## config.mk

```make
export PLATFORM = ihp-sg13g2
export DESIGN_NAME = uart_rx
export DESIGN_NICKNAME = d
export VERILOG_FILES = /design/src/rtl/uart_rx_pkg.sv /design/src/rtl/uart_rx_sampler.sv /design/src/rtl/uart_rx.sv
export SDC_FILE = /design/constraint.sdc
export NUM_CORES = 1
export LEC_CHECK = 0
export ABC_CLOCK_PERIOD_IN_PS = 1500
export BUFFER_PORTS_ARGS = -buffer_cell sg13g2_buf_2
export CORE_ASPECT_RATIO = 1.4
export CORE_MARGIN = 24
export CORE_UTILIZATION = 58
export DETAILED_ROUTE_END_ITERATION = 10
export MAX_ROUTING_LAYER = Metal4
export PLACE_DENSITY = 0.77
export REMOVE_ABC_BUFFERS = 1
export SYNTH_ARGS = -nofsm -noshare
export SYNTH_HDL_FRONTEND = slang
export SYNTH_SLANG_ARGS = --single-unit
export TNS_END_PERCENT = 10
```

## constraint.sdc

```tcl
create_clock -name CLK -period 1.5 [get_ports CLK]
set_input_delay 0.075 -clock CLK [delete_from_list [all_inputs] [get_ports CLK]]
set_output_delay 0.075 -clock CLK [all_outputs]
set_load 0.02 [all_outputs]
```

## src/rtl/uart_rx_pkg.sv

```systemverilog
// Shared types and constants for the UART receiver: FSM states and the
// legal oversampling ratios.
package uart_rx_pkg;

   typedef enum logic [2:0] {
      IDLE,
      START,
      DATA,
      PARITY,
      STOP
   } state_t;

   localparam logic [5:0] PRESC_8  = 6'd8;
   localparam logic [5:0] PRESC_16 = 6'd16;
   localparam logic [5:0] PRESC_32 = 6'd32;

   // Anything other than 16 or 32 falls back to 8 clocks per bit.
   function automatic logic [5:0] legal_prescale(input logic [5:0] p);
      return (p == PRESC_16 || p == PRESC_32) ? p : PRESC_8;
   endfunction

endpackage

```

## src/rtl/uart_rx_sampler.sv

```systemverilog
// Per-bit timing for the UART receiver: counts clocks within a bit cell and
// majority-votes three mid-cell samples of the synchronised line.
module uart_rx_sampler
   import uart_rx_pkg::*;
(
   input  logic       clk,
   input  logic       rst,
   input  logic       active,
   input  logic [5:0] p,
   input  logic       rx_s,
   output logic       bit_done,
   output logic       sampled_bit
);

   logic [5:0] edge_cnt;
   logic [5:0] half;
   logic [2:0] samp;

   assign half        = {1'b0, p[5:1]};
   assign bit_done    = active && (edge_cnt == p - 6'd1);
   assign sampled_bit = (samp[0] & samp[1]) | (samp[0] & samp[2]) | (samp[1] & samp[2]);

   // edge_cnt sits at 0 while idle so the first START cycle is count 0.
   always_ff @(posedge clk or posedge rst) begin
      if (rst) begin
         edge_cnt <= '0;
         samp     <= '0;
      end else if (!active) begin
         edge_cnt <= '0;
      end else begin
         edge_cnt <= bit_done ? 6'd0 : edge_cnt + 6'd1;
         if (edge_cnt == half - 6'd1) samp[0] <= rx_s;
         if (edge_cnt == half)        samp[1] <= rx_s;
         if (edge_cnt == half + 6'd1) samp[2] <= rx_s;
      end
   end

endmodule

```

## src/rtl/uart_rx.sv

```systemverilog
// UART receiver: synchronises RX_IN, walks start/data/parity/stop with the
// sampler's voted bits, and emits one-cycle data_valid / error strobes.
module uart_rx
   import uart_rx_pkg::*;
#(
   parameter int DATA_WIDTH = 8
) (
   input  logic                  CLK,
   input  logic                  RST,
   input  logic                  RX_IN,
   input  logic [5:0]            prescale,
   input  logic                  PAR_EN,
   input  logic                  PAR_TYP,
   output logic [DATA_WIDTH-1:0] P_DATA,
   output logic                  data_valid,
   output logic                  par_err,
   output logic                  stp_err
);

   localparam int BW = (DATA_WIDTH > 1) ? $clog2(DATA_WIDTH) : 1;
   localparam logic [BW-1:0] LAST_BIT = BW'(DATA_WIDTH - 1);

   logic                  sync1, rx_s;
   state_t                state;
   logic [5:0]            p;
   logic                  par_en_l, par_typ_l, par_bad;
   logic [DATA_WIDTH-1:0] shreg;
   logic [BW-1:0]         bit_cnt;
   logic                  bit_done, sampled_bit;

   always_ff @(posedge CLK or posedge RST) begin
      if (RST) begin
         sync1 <= 1'b1;
         rx_s  <= 1'b1;
      end else begin
         sync1 <= RX_IN;
         rx_s  <= sync1;
      end
   end

   uart_rx_sampler u_sampler (
      .clk        (CLK),
      .rst        (RST),
      .active     (state != IDLE),
      .p          (p),
      .rx_s       (rx_s),
      .bit_done   (bit_done),
      .sampled_bit(sampled_bit)
   );

   always_ff @(posedge CLK or posedge RST) begin
      if (RST) begin
         state      <= IDLE;
         p          <= PRESC_8;
         par_en_l   <= 1'b0;
         par_typ_l  <= 1'b0;
         par_bad    <= 1'b0;
         shreg      <= '0;
         bit_cnt    <= '0;
         P_DATA     <= '0;
         data_valid <= 1'b0;
         par_err    <= 1'b0;
         stp_err    <= 1'b0;
      end else begin
         data_valid <= 1'b0;
         par_err    <= 1'b0;
         stp_err    <= 1'b0;
         case (state)
            // Frame configuration is frozen here; later pin changes are ignored.
            IDLE: if (!rx_s) begin
               state     <= START;
               p         <= legal_prescale(prescale);
               par_en_l  <= PAR_EN;
               par_typ_l <= PAR_TYP;
               par_bad   <= 1'b0;
            end
            START: if (bit_done) begin
               if (sampled_bit) state <= IDLE;
               else begin
                  state   <= DATA;
                  bit_cnt <= '0;
               end
            end
            DATA: if (bit_done) begin
               shreg[bit_cnt] <= sampled_bit;
               if (bit_cnt == LAST_BIT) state <= par_en_l ? PARITY : STOP;
               else                     bit_cnt <= bit_cnt + 1'b1;
            end
            PARITY: if (bit_done) begin
               par_bad <= sampled_bit != (^shreg ^ par_typ_l);
               state   <= STOP;
            end
            STOP: if (bit_done) begin
               state   <= IDLE;
               stp_err <= !sampled_bit;
               par_err <= par_bad;
               if (sampled_bit && !par_bad) begin
                  P_DATA     <= shreg;
                  data_valid <= 1'b1;
               end
            end
            default: state <= IDLE;
         endcase
      end
   end

endmodule

```

---- After elaboration in Yosys (flattened, before gate mapping) ----
Cells that the tools add are included.
word-level totals
  register bits after elaboration ......... 45
  input port bits ......................... 11
  output and inout port bits .............. 11
  logic and storage cells ................. 101
cells by class
  add/sub/neg operators ................... 5
  magnitude comparators ................... 2
  equal/unequal tests ..................... 20
  multiplexer cells ....................... 30
  bitwise operators ....................... 7
  reductions and logical operators ........ 20
operator list
  cell                                                                     count
  3-bit two-way mux                                                        11
  6-bit equality test                                                      3
  6-bit two-way mux                                                        3
  3-bit case mux with 5 select lines                                       1
  1-bit two-way mux                                                        10
  2-bit AND reduction                                                      5
  8-bit bitwise mux                                                        1
  2-bit by 1-bit inequality test with 1-bit output, second input constant  4
  2-bit inequality test, second input constant                             4
  8-bit parity                                                             1
  5-bit by 1-bit adder with 6-bit output, second input constant            1
  6-bit by 1-bit adder with 6-bit output, second input constant            1
  3-bit by 2-bit equality test with 1-bit output, second input constant    2
  3-bit equality test, second input constant                               2
  6-bit by 5-bit equality test with 1-bit output                           1
  6-bit by 5-bit equality test with 1-bit output, second input constant    1
  6-bit equality test, second input constant                               1
  3-bit case mux with 2 select lines                                       1
  3-bit AND reduction                                                      2
  6-bit AND reduction                                                      1
  5-bit by 1-bit subtractor with 6-bit output, second input constant       1
  6-bit by 1-bit subtractor with 6-bit output, second input constant       1
  5-bit AND reduction                                                      1
  3-bit by 4-bit < comparator with 1-bit output, second input constant     1
  other kinds (17)                                                         24

---- Logic depth before layout (Yosys ltp) ----
Gate-level depths: netlist (run 1).
  word-level depth ........................ 7
  mapped depth ............................ 8
  depth with buffers taken out ............ 6

---- Cells and area by module ----
From an unflattened synthesis (run 1), not the netlist that was laid out.
unflattened totals
  cell total of the unflattened synthesis .. 252
  area, all modules ....................... 4528.7 um^2
modules (own cells, without submodules)
  module           times used  cells each  area each (um^2)
  uart_rx          1           146         2975.6
  uart_rx_sampler  1           106         1553.1

---- Worst setup path before layout (run 1) ----
No wires, ideal clock.
  kind .................................... reg2reg
  start point ............................. register p[3]
  end point ............................... register shreg[4]
  library setup time ...................... 0.122 ns
  arrival time ............................ 1.166 ns
  setup slack ............................. 0.212 ns
  cell stages (with the launch flop) ...... 8
  path through ............................ dfrbpq_1 > nor2b_2 > xnor2_1 > and4_1 > buf_8 > nand2_2 > nor4_2 > mux2_1
on the way
  longest elaborated chain between the ends .. 4
RTL lines
  item                                         line                   RTL
  from (decl)                                  uart_rx.sv:25          logic [5:0] p;
  from (signal assigned)                       uart_rx.sv:72          p <= legal_prescale(prescale);
  6-bit by 1-bit subtractor with 6-bit output  uart_rx_sampler.sv:20  assign bit_done = active && (edge_cnt == p - 6'd1);
  6-bit equality test                          uart_rx_sampler.sv:20
  1-bit logical AND                            uart_rx_sampler.sv:20
  2-bit AND reduction (no source line)         --
  to (signal, indexed assignment)              uart_rx.sv:85          shreg[bit_cnt] <= sampled_bit;
  to (decl)                                    uart_rx.sv:27          logic [DATA_WIDTH-1:0] shreg;
Every way passes these cells.
A chain may end at the register's enable or synchronous reset.

---- Worst setup path in the final report (run 1) ----
  start point ............................. register p[3]
  end point ............................... register shreg[5]
The elaborated chain is that of the path after synthesis.

==> key figures, run 1 <==
Status
  – Status: complete, no violations

STA
  – Max-fanout violation count: 0
  – Min cycle time layout: between 1 and 1.5 ns
  – Worst Tran Pin Value: ~0.31 ns
  – Fmax: between 0.7 and 0.8 GHz
  – Final Hold Viols: 0
  – Setup repair after global routing missed its margin: false
  – Crit share post-route: 93.01%
  – Rel. slew slack: between 80% and 90%
  – Sum Neg Setup Slack: 0 ns
  – Clock skew: 0.005931 ns
  – Endpoints failing setup: 0
  – Slew Viols, Final: 0
  – Worst setup margin: roughly 0.10 ns

GRT
  – Pin count of the biggest net entering global routing: 9
  – First-pass GRT wire length: about 9900 um
  – Vias in the first global route: approximately 1600
  – GRT Util Overall: under 10%
  – Total grt overflow: 0
  – Initial antenna violation count: 0

Floorplanning
  – # rows: 25
  – Core area: approximately 6500 sq um
  – Initial Util: roughly three fifths
  – Die Ht: around 150 um
  – Width of the die: ~120 um
  – Well Taps: 0
  – Die ar.: around 17000 sq um
  – I/O pin total: 22

Place
  – DP Wirelength: ~5000 um
  – GP Congestion: about 0.62
  – Setup WS pre-CTS: 0.09673 ns
  – Port bufs: 21

Pwr
  – PwrDens: about 700 nW/um^2
  – Pleak: about 0.16 uW
  – Maximum VDD drop: approximately 0.0069 V

Clock network
  – CTS clk-pin slew, worst paths: about 0.040 ns
  – CTS tree: done
  – Htree depth: 3
  – Clock latency on the worst-skew pair: ~0.22 ns
  – CTS root buffer: buf_4
  – CTS Buffer Depth: 2
  – Clock sink count: 42
  – Total CTS buffers: 9

Synth
  – Cell variety after synth: 31
  – Yosys top cell area share: 52.70%
  – Post-synth top area cell: dfrbpq_1
  – Syn_area_per_cell: about 19 sq um
  – Synth cell count leaders: dfrbpq_1, mux2_1, o21ai_1
  – Main flop type after synthesis: dfrbpq_1
  – Top-count cell post-synth: dfrbpq_1
  – Netlist Area Pre-Place: 3905 sq um
  – Ranking of synthesized cells by area: dfrbpq_1, mux2_1, xnor2_1
  – Cells after Synth: roughly 200
  – #FFs+latches synth: 42
  – Register area share after synthesis: approximately 53%
  – Synth Warn #: 1

Drt
  – Final wirelength: between 6000 and 7000 um
  – Iteration-0 DRC Markers: 113
  – Via Count: roughly 1500
  – Final antenna-violating net count: 0
  – Vias per cell: between 6 and 7
  – DR pass1 iterations: 4
  – DRC viols: 0
  – Drt wl/cell: ~24 um

Run
  – Max Cap Violations: 0

Critical path
  – Worst reg2reg endpoint: shreg[5]
  – Worst EP required: between 1.5 and 2 ns
  – Reg2Reg Depth: 6
  – Slowest cell on the critical path: dfrbpq_1
  – Launch point of the worst reg-to-reg path: p[3]
  – Setup crit start: p[3]
  – CP Capture Type: register
  – Crit-path cells: nor2b_2, xnor2_1, and4_2, nand2_2, nor3_1, mux2_1
  – Crit path DAT: 1.50 ns
  – Reg-to-reg slack, setup: roughly 0.10 ns
  – CP Launch Type: register
  – Crit Path Max Fanout: 7
  – Crit-path max cell delay: between 0.2 and 0.3 ns
  – Setup CP Type: reg -> reg

Finish
  – Layout cell share with drive strength beyond 1: between 10% and 20%
  – Fillers: 327
  – Nets: 257
  – Layout area overhead: 9.851%
  – Antenna diodes: 0

Min path
  – WHS Path Cells: 2
  – Hold Path Class: in -> reg
  – Sink of the worst hold path: par_en_l
  – Worst Hold Launch: PAR_EN
==> how the worst max path moves through the flow <==
stage           endpoint  slack [ns]
2_1_floorplan  P_DATA[0]        0.07
3_3_place_gp   P_DATA[3]        0.16
3_5_place_dp   P_DATA[6]         0.1
4_1_cts        P_DATA[6]        0.08
5_1_grt        P_DATA[4]       0.008
6_report        shreg[5]        0.10
==> critical path: cells and delay by family, from the launching register on <==
family        cells  cell delay [ns]
mux               1             0.18
xor+xnor          1             0.13
flops             1             0.27
simple gates      4             0.69
==> cells by family after synthesis <==
| group | share of synthesized area [%] |
|---|---|
| xor gates and xnor gates | 8.550 |
| and+or+nand+nor | 18.26 |
| DFF | 52.70 |
| muxes | 10.22 |
| AOI/OAI and AO/OA | 6.087 |
| buffers and inverters | 4.182 |
==> where the power goes <==
part           switching [uW]  total (uW)  internal, uW
registers                 128        1870          1750
clock network             247         480           232
logic                     365         645           279
total                     741        3000          2260
==> flip-flops by register name, summed over array words and instances (netlist names) <==
signal	cells
rx_s	1
shreg	8
bit_cnt	3
p	3
sync1	1
stp_err	1
par_typ_l	1
state	3
par_bad	1
u_sampler.samp	3
par_err	1
par_en_l	1
u_sampler.edge_cnt	6
P_DATA	8
data_valid	1
==> cell type report <==
class / count / area, sq um / share of cell area (%)
Clock inverter: 6 / 32.66 / 0.7614
Sequential cell: 42 / 2058 / 47.97
Timing Repair Buffer: 39 / 333.9 / 7.783
Inverter: 9 / 48.99 / 1.142
Clock buffer: 9 / 130.6 / 3.046
Multi-Input combinational cell: 145 / 1686 / 39.30
==> per-layer routing <==
metal	track usage [%]	wire length (um)
Metal2	14.61	3583
Metal4	0.1358	175
Metal5	-	0
Metal3	7.088	2322
==> placed cells by master, fill, tap and decap left out, types with 2 or more instances in the layout <==
cell type,netlist,routed
nor2_1,16,16
dfrbpq_1,42,42
nand4_1,4,4
or2_1,2,2
nor3_2,2,2
buf_4,3,9
nand2b_1,8,8
a21o_1,3,3
buf_2,1,23
inv_1,9,15
xnor2_1,16,16
buf_1,2,15
xor2_1,7,7
or4_1,3,3
a21oi_1,5,5
o21ai_1,17,17
nand3_1,6,6
nand2_1,13,13
nand3b_1,3,3
nor3_1,9,9
mux2_1,22,22
==> per-stage QoR <==
stage | area (sq um) | total power (uW) | hold slack [ns] | util, % | instances
6_report | 4289 | 2999 | 0.04243 | 65.67 | 250
5_1_grt | 4289 | 3162 | 0.01902 | 65.67 | 250
3_3_place_gp | 4106 | 2502 | 0.1839 | 62.86 | 234
3_5_place_dp | 4106 | 2533 | 0.1836 | 62.86 | 234
2_1_floorplan | 3790 | 2343 | 0.1258 | - | 196
4_1_cts | 4286 | 3015 | 0.03073 | 65.61 | 250
==> timing repair <==
| action | CTS | global route |
|---|---|---|
| setup endpoints to repair | 0 | 10 |
| setup buffers | 0 | 0 |
| resized for setup | 0 | 2 |
| hold endpoints to repair | 1 | 0 |
| hold buffers | 1 | 0 |
Power figures use the tool's default switching activity.
==> run 2: changes to the inputs <==
ABC_AREA = 1   (was default)
SETUP_SLACK_MARGIN = 0.02   (was default)
==> run 2 against run 1 <==
Cell count grew 22%. Total power shrank 1.8%. Critical path depth grew 2. Register-to-register slack gained 0.04 ns. Worst hold slack lost 0.0056 ns. First-iteration DRC count grew 7.1%. Worst setup slack gained 0.040 ns. Routed wire length shrank 1.8%. Global-route usage shrank 0.21 points. Largest power group unchanged.
==> key figures, run 2 <==
Status
  – Status: complete, no violations

Clock network
  – Post_cts resized: 0 (unchanged)
  – Postcts setup bufs: 0 (unchanged)
  – CTS tree: done
  – CTS root buffer: buf_4
  – CTS clk-pin slew, worst paths: 0.04 ns (about the same)
  – Total CTS buffers: 9 (unchanged)
  – Htree depth: 3 (unchanged)
  – Clock latency on the worst-skew pair: 0.23 ns (about the same)
  – Post-CTS Hold Buffers: 2 (+1)
  – Clock sink count: 42 (unchanged)
  – CTS Buffer Depth: 2 (unchanged)

Critical path
  – Crit path depth: 8 (+2)
  – Crit-path max cell delay: 0.29 ns (+0.02 ns)
  – Slowest cell on the critical path: dfrbpq_1
  – Worst reg2reg endpoint: P_DATA[1]
  – Reg-to-reg slack, setup: 0.14 ns (+0.04 ns)
  – CP Launch Type: register
  – Reg2Reg Depth: 8 (+2)
  – CP Capture Type: register
  – Launch point of the worst reg-to-reg path: p[3]
  – CP endpoint: P_DATA[1]
  – Worst path buffer plus inverter count: 1 (+1)
  – Worst EP required: 1.60 ns (about the same)
  – Crit-path cells: xnor2_1, nand2_1, nor2b_1, nand3_1, nor2b_2, nand2_2, buf_1, o21ai_1
  – Crit Path Max Fanout: 8 (+1)
  – Crit path max-delay family: simple AND/OR/NAND/NOR gates
  – Setup crit start: p[3]
  – Crit path DAT: 1.45 ns (-0.05 ns)
  – Setup CP Type: reg -> reg

Finish
  – Fillers: 306 (-6.4%)
  – Core Util, Final: 69.32% (+3.7 points)
  – Top Registers: P_DATA (8), shreg (8), u_sampler.edge_cnt (6)
  – Antenna diodes: 0 (unchanged)
  – Layout area overhead: 11.43%
  – Most frequent cells in the layout: nand2_1, dfrbpq_1, inv_1, o21ai_1, buf_2
  – Layout cell share with drive strength beyond 1: 11.15% (-4.9 points)
  – Most common cell after layout, fill and taps aside: nand2_1
  – Nets: 312 (+21%)

Floorplanning
  – Die Ht: 144.7 um (-0.27%)
  – Width of the die: 117.1 um (-0.23%)
  – Initial Util: 62.21% (+2.4 points)
  – # rows: 24 (-4.0%)
  – I/O pin total: 22 (unchanged)
  – Well Taps: 0 (unchanged)
  – Die ar.: 16940 sq um (-0.50%)
  – Core area: 6227 sq um (-4.7%)

Synth
  – Mux share of post-synthesis cell area: 0.4684% (-9.8 points)
  – Yosys top cell area share: 53.12% (+0.42 points)
  – Ranking of synthesized cells by area: dfrbpq_1, nand2_1, o21ai_1
  – Syn_area_per_cell: 15.19 sq um (-21%)
  – Main flop type after synthesis: dfrbpq_1
  – Top-count cell post-synth: nand2_1
  – Largest family of logic cells by synthesized area: simple AND/OR/NAND/NOR gates
  – Simple-gate share of the synthesized area: 25.15% (+6.9 points)
  – Netlist Area Pre-Place: 3874 sq um (-0.79%)
  – Cells after Synth: 255 (+25%)
  – Synth cell count leaders: nand2_1, dfrbpq_1, inv_1
  – Complex-gate fraction of the synthesized area: 8.243% (+2.2 points)
  – #FFs+latches synth: 42 (unchanged)
  – Register area share after synthesis: 53.12% (+0.42 points)
  – Xor and xnor area share after synthesis: 6.745% (-1.8 points)
  – Cell variety after synth: 21 (-32%)
  – Post-synth top area cell: dfrbpq_1
  – Synth Warn #: 1 (unchanged)

Pwr
  – Pleak: 0.1384 uW (-14%)
  – Psw: 739.2 uW (-0.18%)
  – Power Internal: 2205 uW (-2.3%)
  – Power Total: 2945 uW (-1.8%)
  – Clock Power Share: 16.4% (+0.4 points)
  – Sequential share of power: 61.8% (-0.7 points)
  – PwrDens: 682.2 nW/um^2 (-2.4%)
  – Maximum VDD drop: 0.007492 V (+8.1%)
  – Switch share: 25.10% (+0.41 points)
  – Gate power share: 21.8% (+0.3 points)

Drt
  – Vias per cell: 5.544 (-9.0%)
  – Final wirelength: 5970 um (-1.8%)
  – Final antenna-violating net count: 0 (unchanged)
  – Iteration-0 DRC Markers: 121 (+7.1%)
  – Drt wl/cell: 19.57 um (-20%)
  – Via Count: 1691 (+11%)
  – DRC viols: 0 (unchanged)
  – DR pass1 iterations: 4 (unchanged)

Place
  – GP Congestion: 0.6305 (+2.0%)
  – Setup WS pre-CTS: 0.1602 ns (+0.06346 ns)
  – DP Wirelength: 4748 um (-2.7%)
  – Port bufs: 21 (unchanged)

GRT
  – Pin count of the biggest net entering global routing: 9 (unchanged)
  – Initial antenna violation count: 0 (unchanged)
  – First-pass GRT wire length: 9633 um (-2.6%)
  – GRT Util Overall: 7.047% (-0.21 points)
  – Total grt overflow: 0 (unchanged)
  – Vias in the first global route: 1643 (+5.9%)

STA
  – Crit share post-route: 90.36% (-2.7 points)
  – Setup repair after global routing missed its margin: false
  – Clock skew: 0.005423 ns (-0.0005079 ns)
  – Fmax: 0.7378 GHz (+2.9%)
  – Sum Neg Setup Slack: 0 ns (unchanged)
  – Final Hold Viols: 0 (unchanged)
  – Rel. slew slack: 88.39% (+0.83 points)
  – Worst setup margin: 0.1446 ns (+0.03980 ns)
  – Worst Tran Pin Value: 0.2912 ns (-0.02077 ns)
  – Min cycle time layout: 1.355 ns (-0.03980 ns)
  – Max-fanout violation count: 0 (unchanged)
  – Slew Viols, Final: 0 (unchanged)
  – Endpoints failing setup: 0 (unchanged)

Min path
  – Hold Path Class: in -> reg
  – WHS Path Cells: 2 (unchanged)

Run
  – Max Cap Violations: 0 (unchanged)
run 2: cell types whose count changed in the layout (fill, tap and decap cells not counted), moves of 8 or more:
cell	delta
o21ai_1	+9
mux2_1	-21
nand2b_1	-8
inv_1	+27
nand3_1	+9
nand2_1	+50
run 2: area by class of cell:
cell class	instances	area, sq um	area share, %
repair buffers	37	326.6	7.566
inverters	36	196.0	4.540
clock buffers	9	130.6	3.026
flip-flops and latches	42	2058	47.67
clock inverters	6	32.66	0.7566
multi-input cells	175	1573	36.44
run 2: how the worst min path moves through the flow:
stage                 start        end  slack, ns
finish              PAR_TYP  par_typ_l       0.04
global route        PAR_TYP  par_typ_l       0.02
CTS                 PAR_TYP  par_typ_l       0.03
detailed placement    RX_IN      sync1       0.19
global placement      RX_IN      sync1       0.18
floorplan             RX_IN      sync1       0.13
run 2: stage by stage:
step / area [sq um] / hold slack [ns] / cells
floorplan: 3827 / 0.1258 / 253
global placement: 4121 / 0.1835 / 288
detailed placement: 4121 / 0.1852 / 288
CTS: 4316 / 0.02904 / 305
global route: 4316 / 0.01815 / 305
finish: 4316 / 0.03681 / 305
run 2: power by group through the flow:
stage | combinational (uW) | clock [uW] | sequential (uW)
after detailed placement | 634 | 0 | 1840
after CTS | 641 | 498 | 1820
after floorplan | 488 | 0 | 1820
final | 642 | 483 | 1820
after global routing | 734 | 559 | 1830
after global placement | 632 | 0 | 1840
run 2: kinds of logic (layout without fill, tap and decap cells):
kind of cell	count (synthesis)	in the layout
AOI/OAI and AO/OA	35	35
xor gates and xnor gates	18	18
buffers and inverters	38	88
DFF	42	42
muxes	1	1
and+or+nand+nor	121	121
run 2: routing by layer:
layer   wire length, um  track usage, %  vias to the layer above
Metal1                -               -                      948
Metal2             3395           13.56                      705
Metal3             2363           7.461                       38
Metal4              210               0                        0
Metal5                0               -                        -
==> run 3: changes to the inputs <==
PLACE_DENSITY = 0.89   (was 0.77)
==> run 3 against run 2 <==
Total power is essentially flat. Sequential cell count unchanged. Register-to-register slack worse by 0.02 ns. Count of clock-buffer cells in the layout is the same.
==> key figures, run 3 (synthesized netlist as in run 2, its figures left out) <==
Clock network
  – Clock latency on the worst-skew pair: 0.22 ns (about the same)
  – CTS root buffer: buf_4
  – Total CTS buffers: 9 (unchanged)
  – Post_cts resized: 0 (unchanged)
  – Htree depth: 3 (unchanged)
  – CTS clk-pin slew, worst paths: 0.05 ns (about the same)
  – CTS tree: done
  – Clock sink count: 42 (unchanged)
  – CTS Buffer Depth: 2 (unchanged)

Place
  – Placed Cells: 286 (-0.69%)
  – Setup WS pre-CTS: 0.1816 ns (+0.02139 ns)
  – Port bufs: 21 (unchanged)
  – DP Wirelength: 4572 um (-3.7%)
  – GP Congestion: 0.6592 (+4.6%)

Pwr
  – PwrDens: 682.7 nW/um^2 (about the same)
  – Gate power share: 22.0% (+0.2 points)
  – Psw: 738.0 uW (-0.15%)
  – Clock Power Share: 16.1% (-0.3 points)
  – Switch share: 25.08% (-0.026 points)
  – Sequential share of power: 61.9% (about the same)
  – Power Internal: 2205 uW (about the same)
  – Maximum VDD drop: 0.01052 V (+40%)
  – Pleak: 0.1416 uW (+2.3%)

GRT
  – GR Metal3 Demand/Resource: 7.147% (-0.31 points)
  – GR Util Metal2: 13.75% (+0.19 points)
  – GRT Max-Usage Layer: Metal2
  – Metal4 Track Usage GR: 0.05423% (+0.054 points)
  – GRT Util Overall: 6.998% (-0.049 points)
  – Vias in the first global route: 1677 (+2.1%)
  – Total grt overflow: 0 (unchanged)
  – First-pass GRT wire length: 9748 um (+1.2%)
  – Pin count of the biggest net entering global routing: 9 (unchanged)
  – Initial antenna violation count: 0 (unchanged)

Drt
  – Metal2 WL: 3199 um (-5.8%)
  – Routed wl Metal3: 2263 um (-4.2%)
  – Routed length on Metal4: 204 um (-2.9%)
  – Via Count: 1661 (-1.8%)
  – Iteration-0 DRC Markers: 131 (+8.3%)
  – DRC viols: 0 (unchanged)
  – Drt wl/cell: 18.70 um (-4.4%)
  – Final antenna-violating net count: 0 (unchanged)
  – DR pass1 iterations: 4 (unchanged)
  – Final wirelength: 5667 um (-5.1%)
  – Vias per cell: 5.482 (-1.1%)

STA
  – Fmax: 0.7282 GHz (-1.3%)
  – Min cycle time layout: 1.373 ns (+0.01794 ns)
  – Rel. slew slack: 88.55% (+0.16 points)
  – Setup repair after global routing missed its margin: false
  – Final Hold Viols: 0 (unchanged)
  – Sum Neg Setup Slack: 0 ns (unchanged)
  – Worst Tran Pin Value: 0.2872 ns (-0.004016 ns)
  – Slew Viols, Final: 0 (unchanged)
  – Endpoints failing setup: 0 (unchanged)
  – Clock skew: 0.007948 ns (+0.002525 ns)
  – Worst setup margin: 0.1267 ns (-0.01794 ns)
  – Max-fanout violation count: 0 (unchanged)
  – Crit share post-route: 91.56% (+1.2 points)

Critical path
  – Crit-path cells: xnor2_1, nand2_1, nor2b_1, nand3_1, nor2b_2, nand2_2, buf_4, o21ai_1
  – Crit-path max cell delay: 0.29 ns (about the same)
  – CP Capture Type: register
  – Slowest cell on the critical path: dfrbpq_1
  – Setup CP Type: reg -> reg
  – Worst EP required: 1.59 ns (about the same)
  – Crit path DAT: 1.47 ns (+0.02 ns)
  – CP Launch Type: register
  – Crit Path Max Fanout: 8 (unchanged)

Floorplanning
  – Die Ht: 144.7 um (unchanged)
  – Well Taps: 0 (unchanged)
  – Die ar.: 16940 sq um (unchanged)
  – Initial Util: 62.21% (unchanged)
  – I/O pin total: 22 (unchanged)
  – # rows: 24 (unchanged)
  – Width of the die: 117.1 um (unchanged)
  – Core area: 6227 sq um (unchanged)

Finish
  – Nets: 310 (-0.64%)
  – Most common cell after layout, fill and taps aside: nand2_1
  – Antenna diodes: 0 (unchanged)
  – Most frequent cells in the layout: nand2_1, dfrbpq_1, inv_1, o21ai_1, buf_2
  – Layout area overhead: 11.29%
  – Top Registers: P_DATA (8), shreg (8), u_sampler.edge_cnt (6)
  – Layout cell share with drive strength beyond 1: 11.88% (+0.73 points)
  – Layout Cells excl Fill: 303 (-0.66%)

Min path
  – Hold Path Class: in -> reg

Status
  – Status: complete, no violations

Run
  – Max Cap Violations: 0 (unchanged)
-- run 3: changes by cell type in the layout (fill, tap and decap cells not counted) --
cell   previous run  this run
buf_4             9        10
buf_1            13         9
buf_2            22        23
-- run 3: path summary, 6_finish.rpt --
kind | startpoint | end | slack (ns) | depth (start not counted)
setup reg to reg | p[3] | P_DATA[1] | 0.13 | 8
setup / recovery | p[3] | P_DATA[1] | 0.13 | 8
hold reg to reg | sync1 | rx_s | 0.20 | 0
max in group asynchronous | RST | bit_cnt[0] | 0.94 | 4
min in group asynchronous | RST | shreg[4] | 0.19 | 2
hold / removal | PAR_TYP | par_typ_l | 0.05 | 2
-- run 3: per-stage QoR --
stage | utilization (%) | power (uW) | hold slack, ns | instance area (sq um)
global placement | 66.08 | 2452 | 0.1824 | 4115
finish | 69.23 | 2943 | 0.05442 | 4311
CTS | 69.23 | 2962 | 0.04654 | 4311
detailed placement | 66.08 | 2481 | 0.1867 | 4115
global route | 69.23 | 3126 | 0.03567 | 4311
floorplan | - | 2304 | 0.1258 | 3827
-- run 3: area by class of cell --
class / instances / area, sq um
Clock inverter: 6 / 32.66
Timing Repair Buffer: 35 / 321.1
Fill cell: 295 / 1916
Inverter: 36 / 196.0
Multi-Input combinational cell: 175 / 1573
Sequential cell: 42 / 2058
Clock buffer: 9 / 130.6
-- run 3: power groups by stage --
stage	logic, uW	registers (uW)	clock network, uW
detailed placement	642	1840	0
floorplan	488	1820	0
CTS	648	1820	493
global placement	617	1830	0
finish	647	1820	475
global route	745	1840	545
-- run 3: critical path: cells and delay by family (launching register included) --
| family | cells | cell delay, ns |
|---|---|---|
| buf+inv | 1 | 0.13 |
| xor+xnor | 1 | 0.14 |
| compound gates | 1 | 0.08 |
| simple gates | 5 | 0.59 |
| flops | 1 | 0.29 |
-- run 3: per-layer routing --
metal   part of all wire, %  vias up
Metal3                   40       41
Metal5                    0        -
Metal2                   56      678
Metal1                    -      942
Metal4                  3.6        0
-- run 3: what timing repair did --
action,CTS,global route
setup buffers,0,0
hold buffers,2,0
endpoints found under the hold margin,2,0
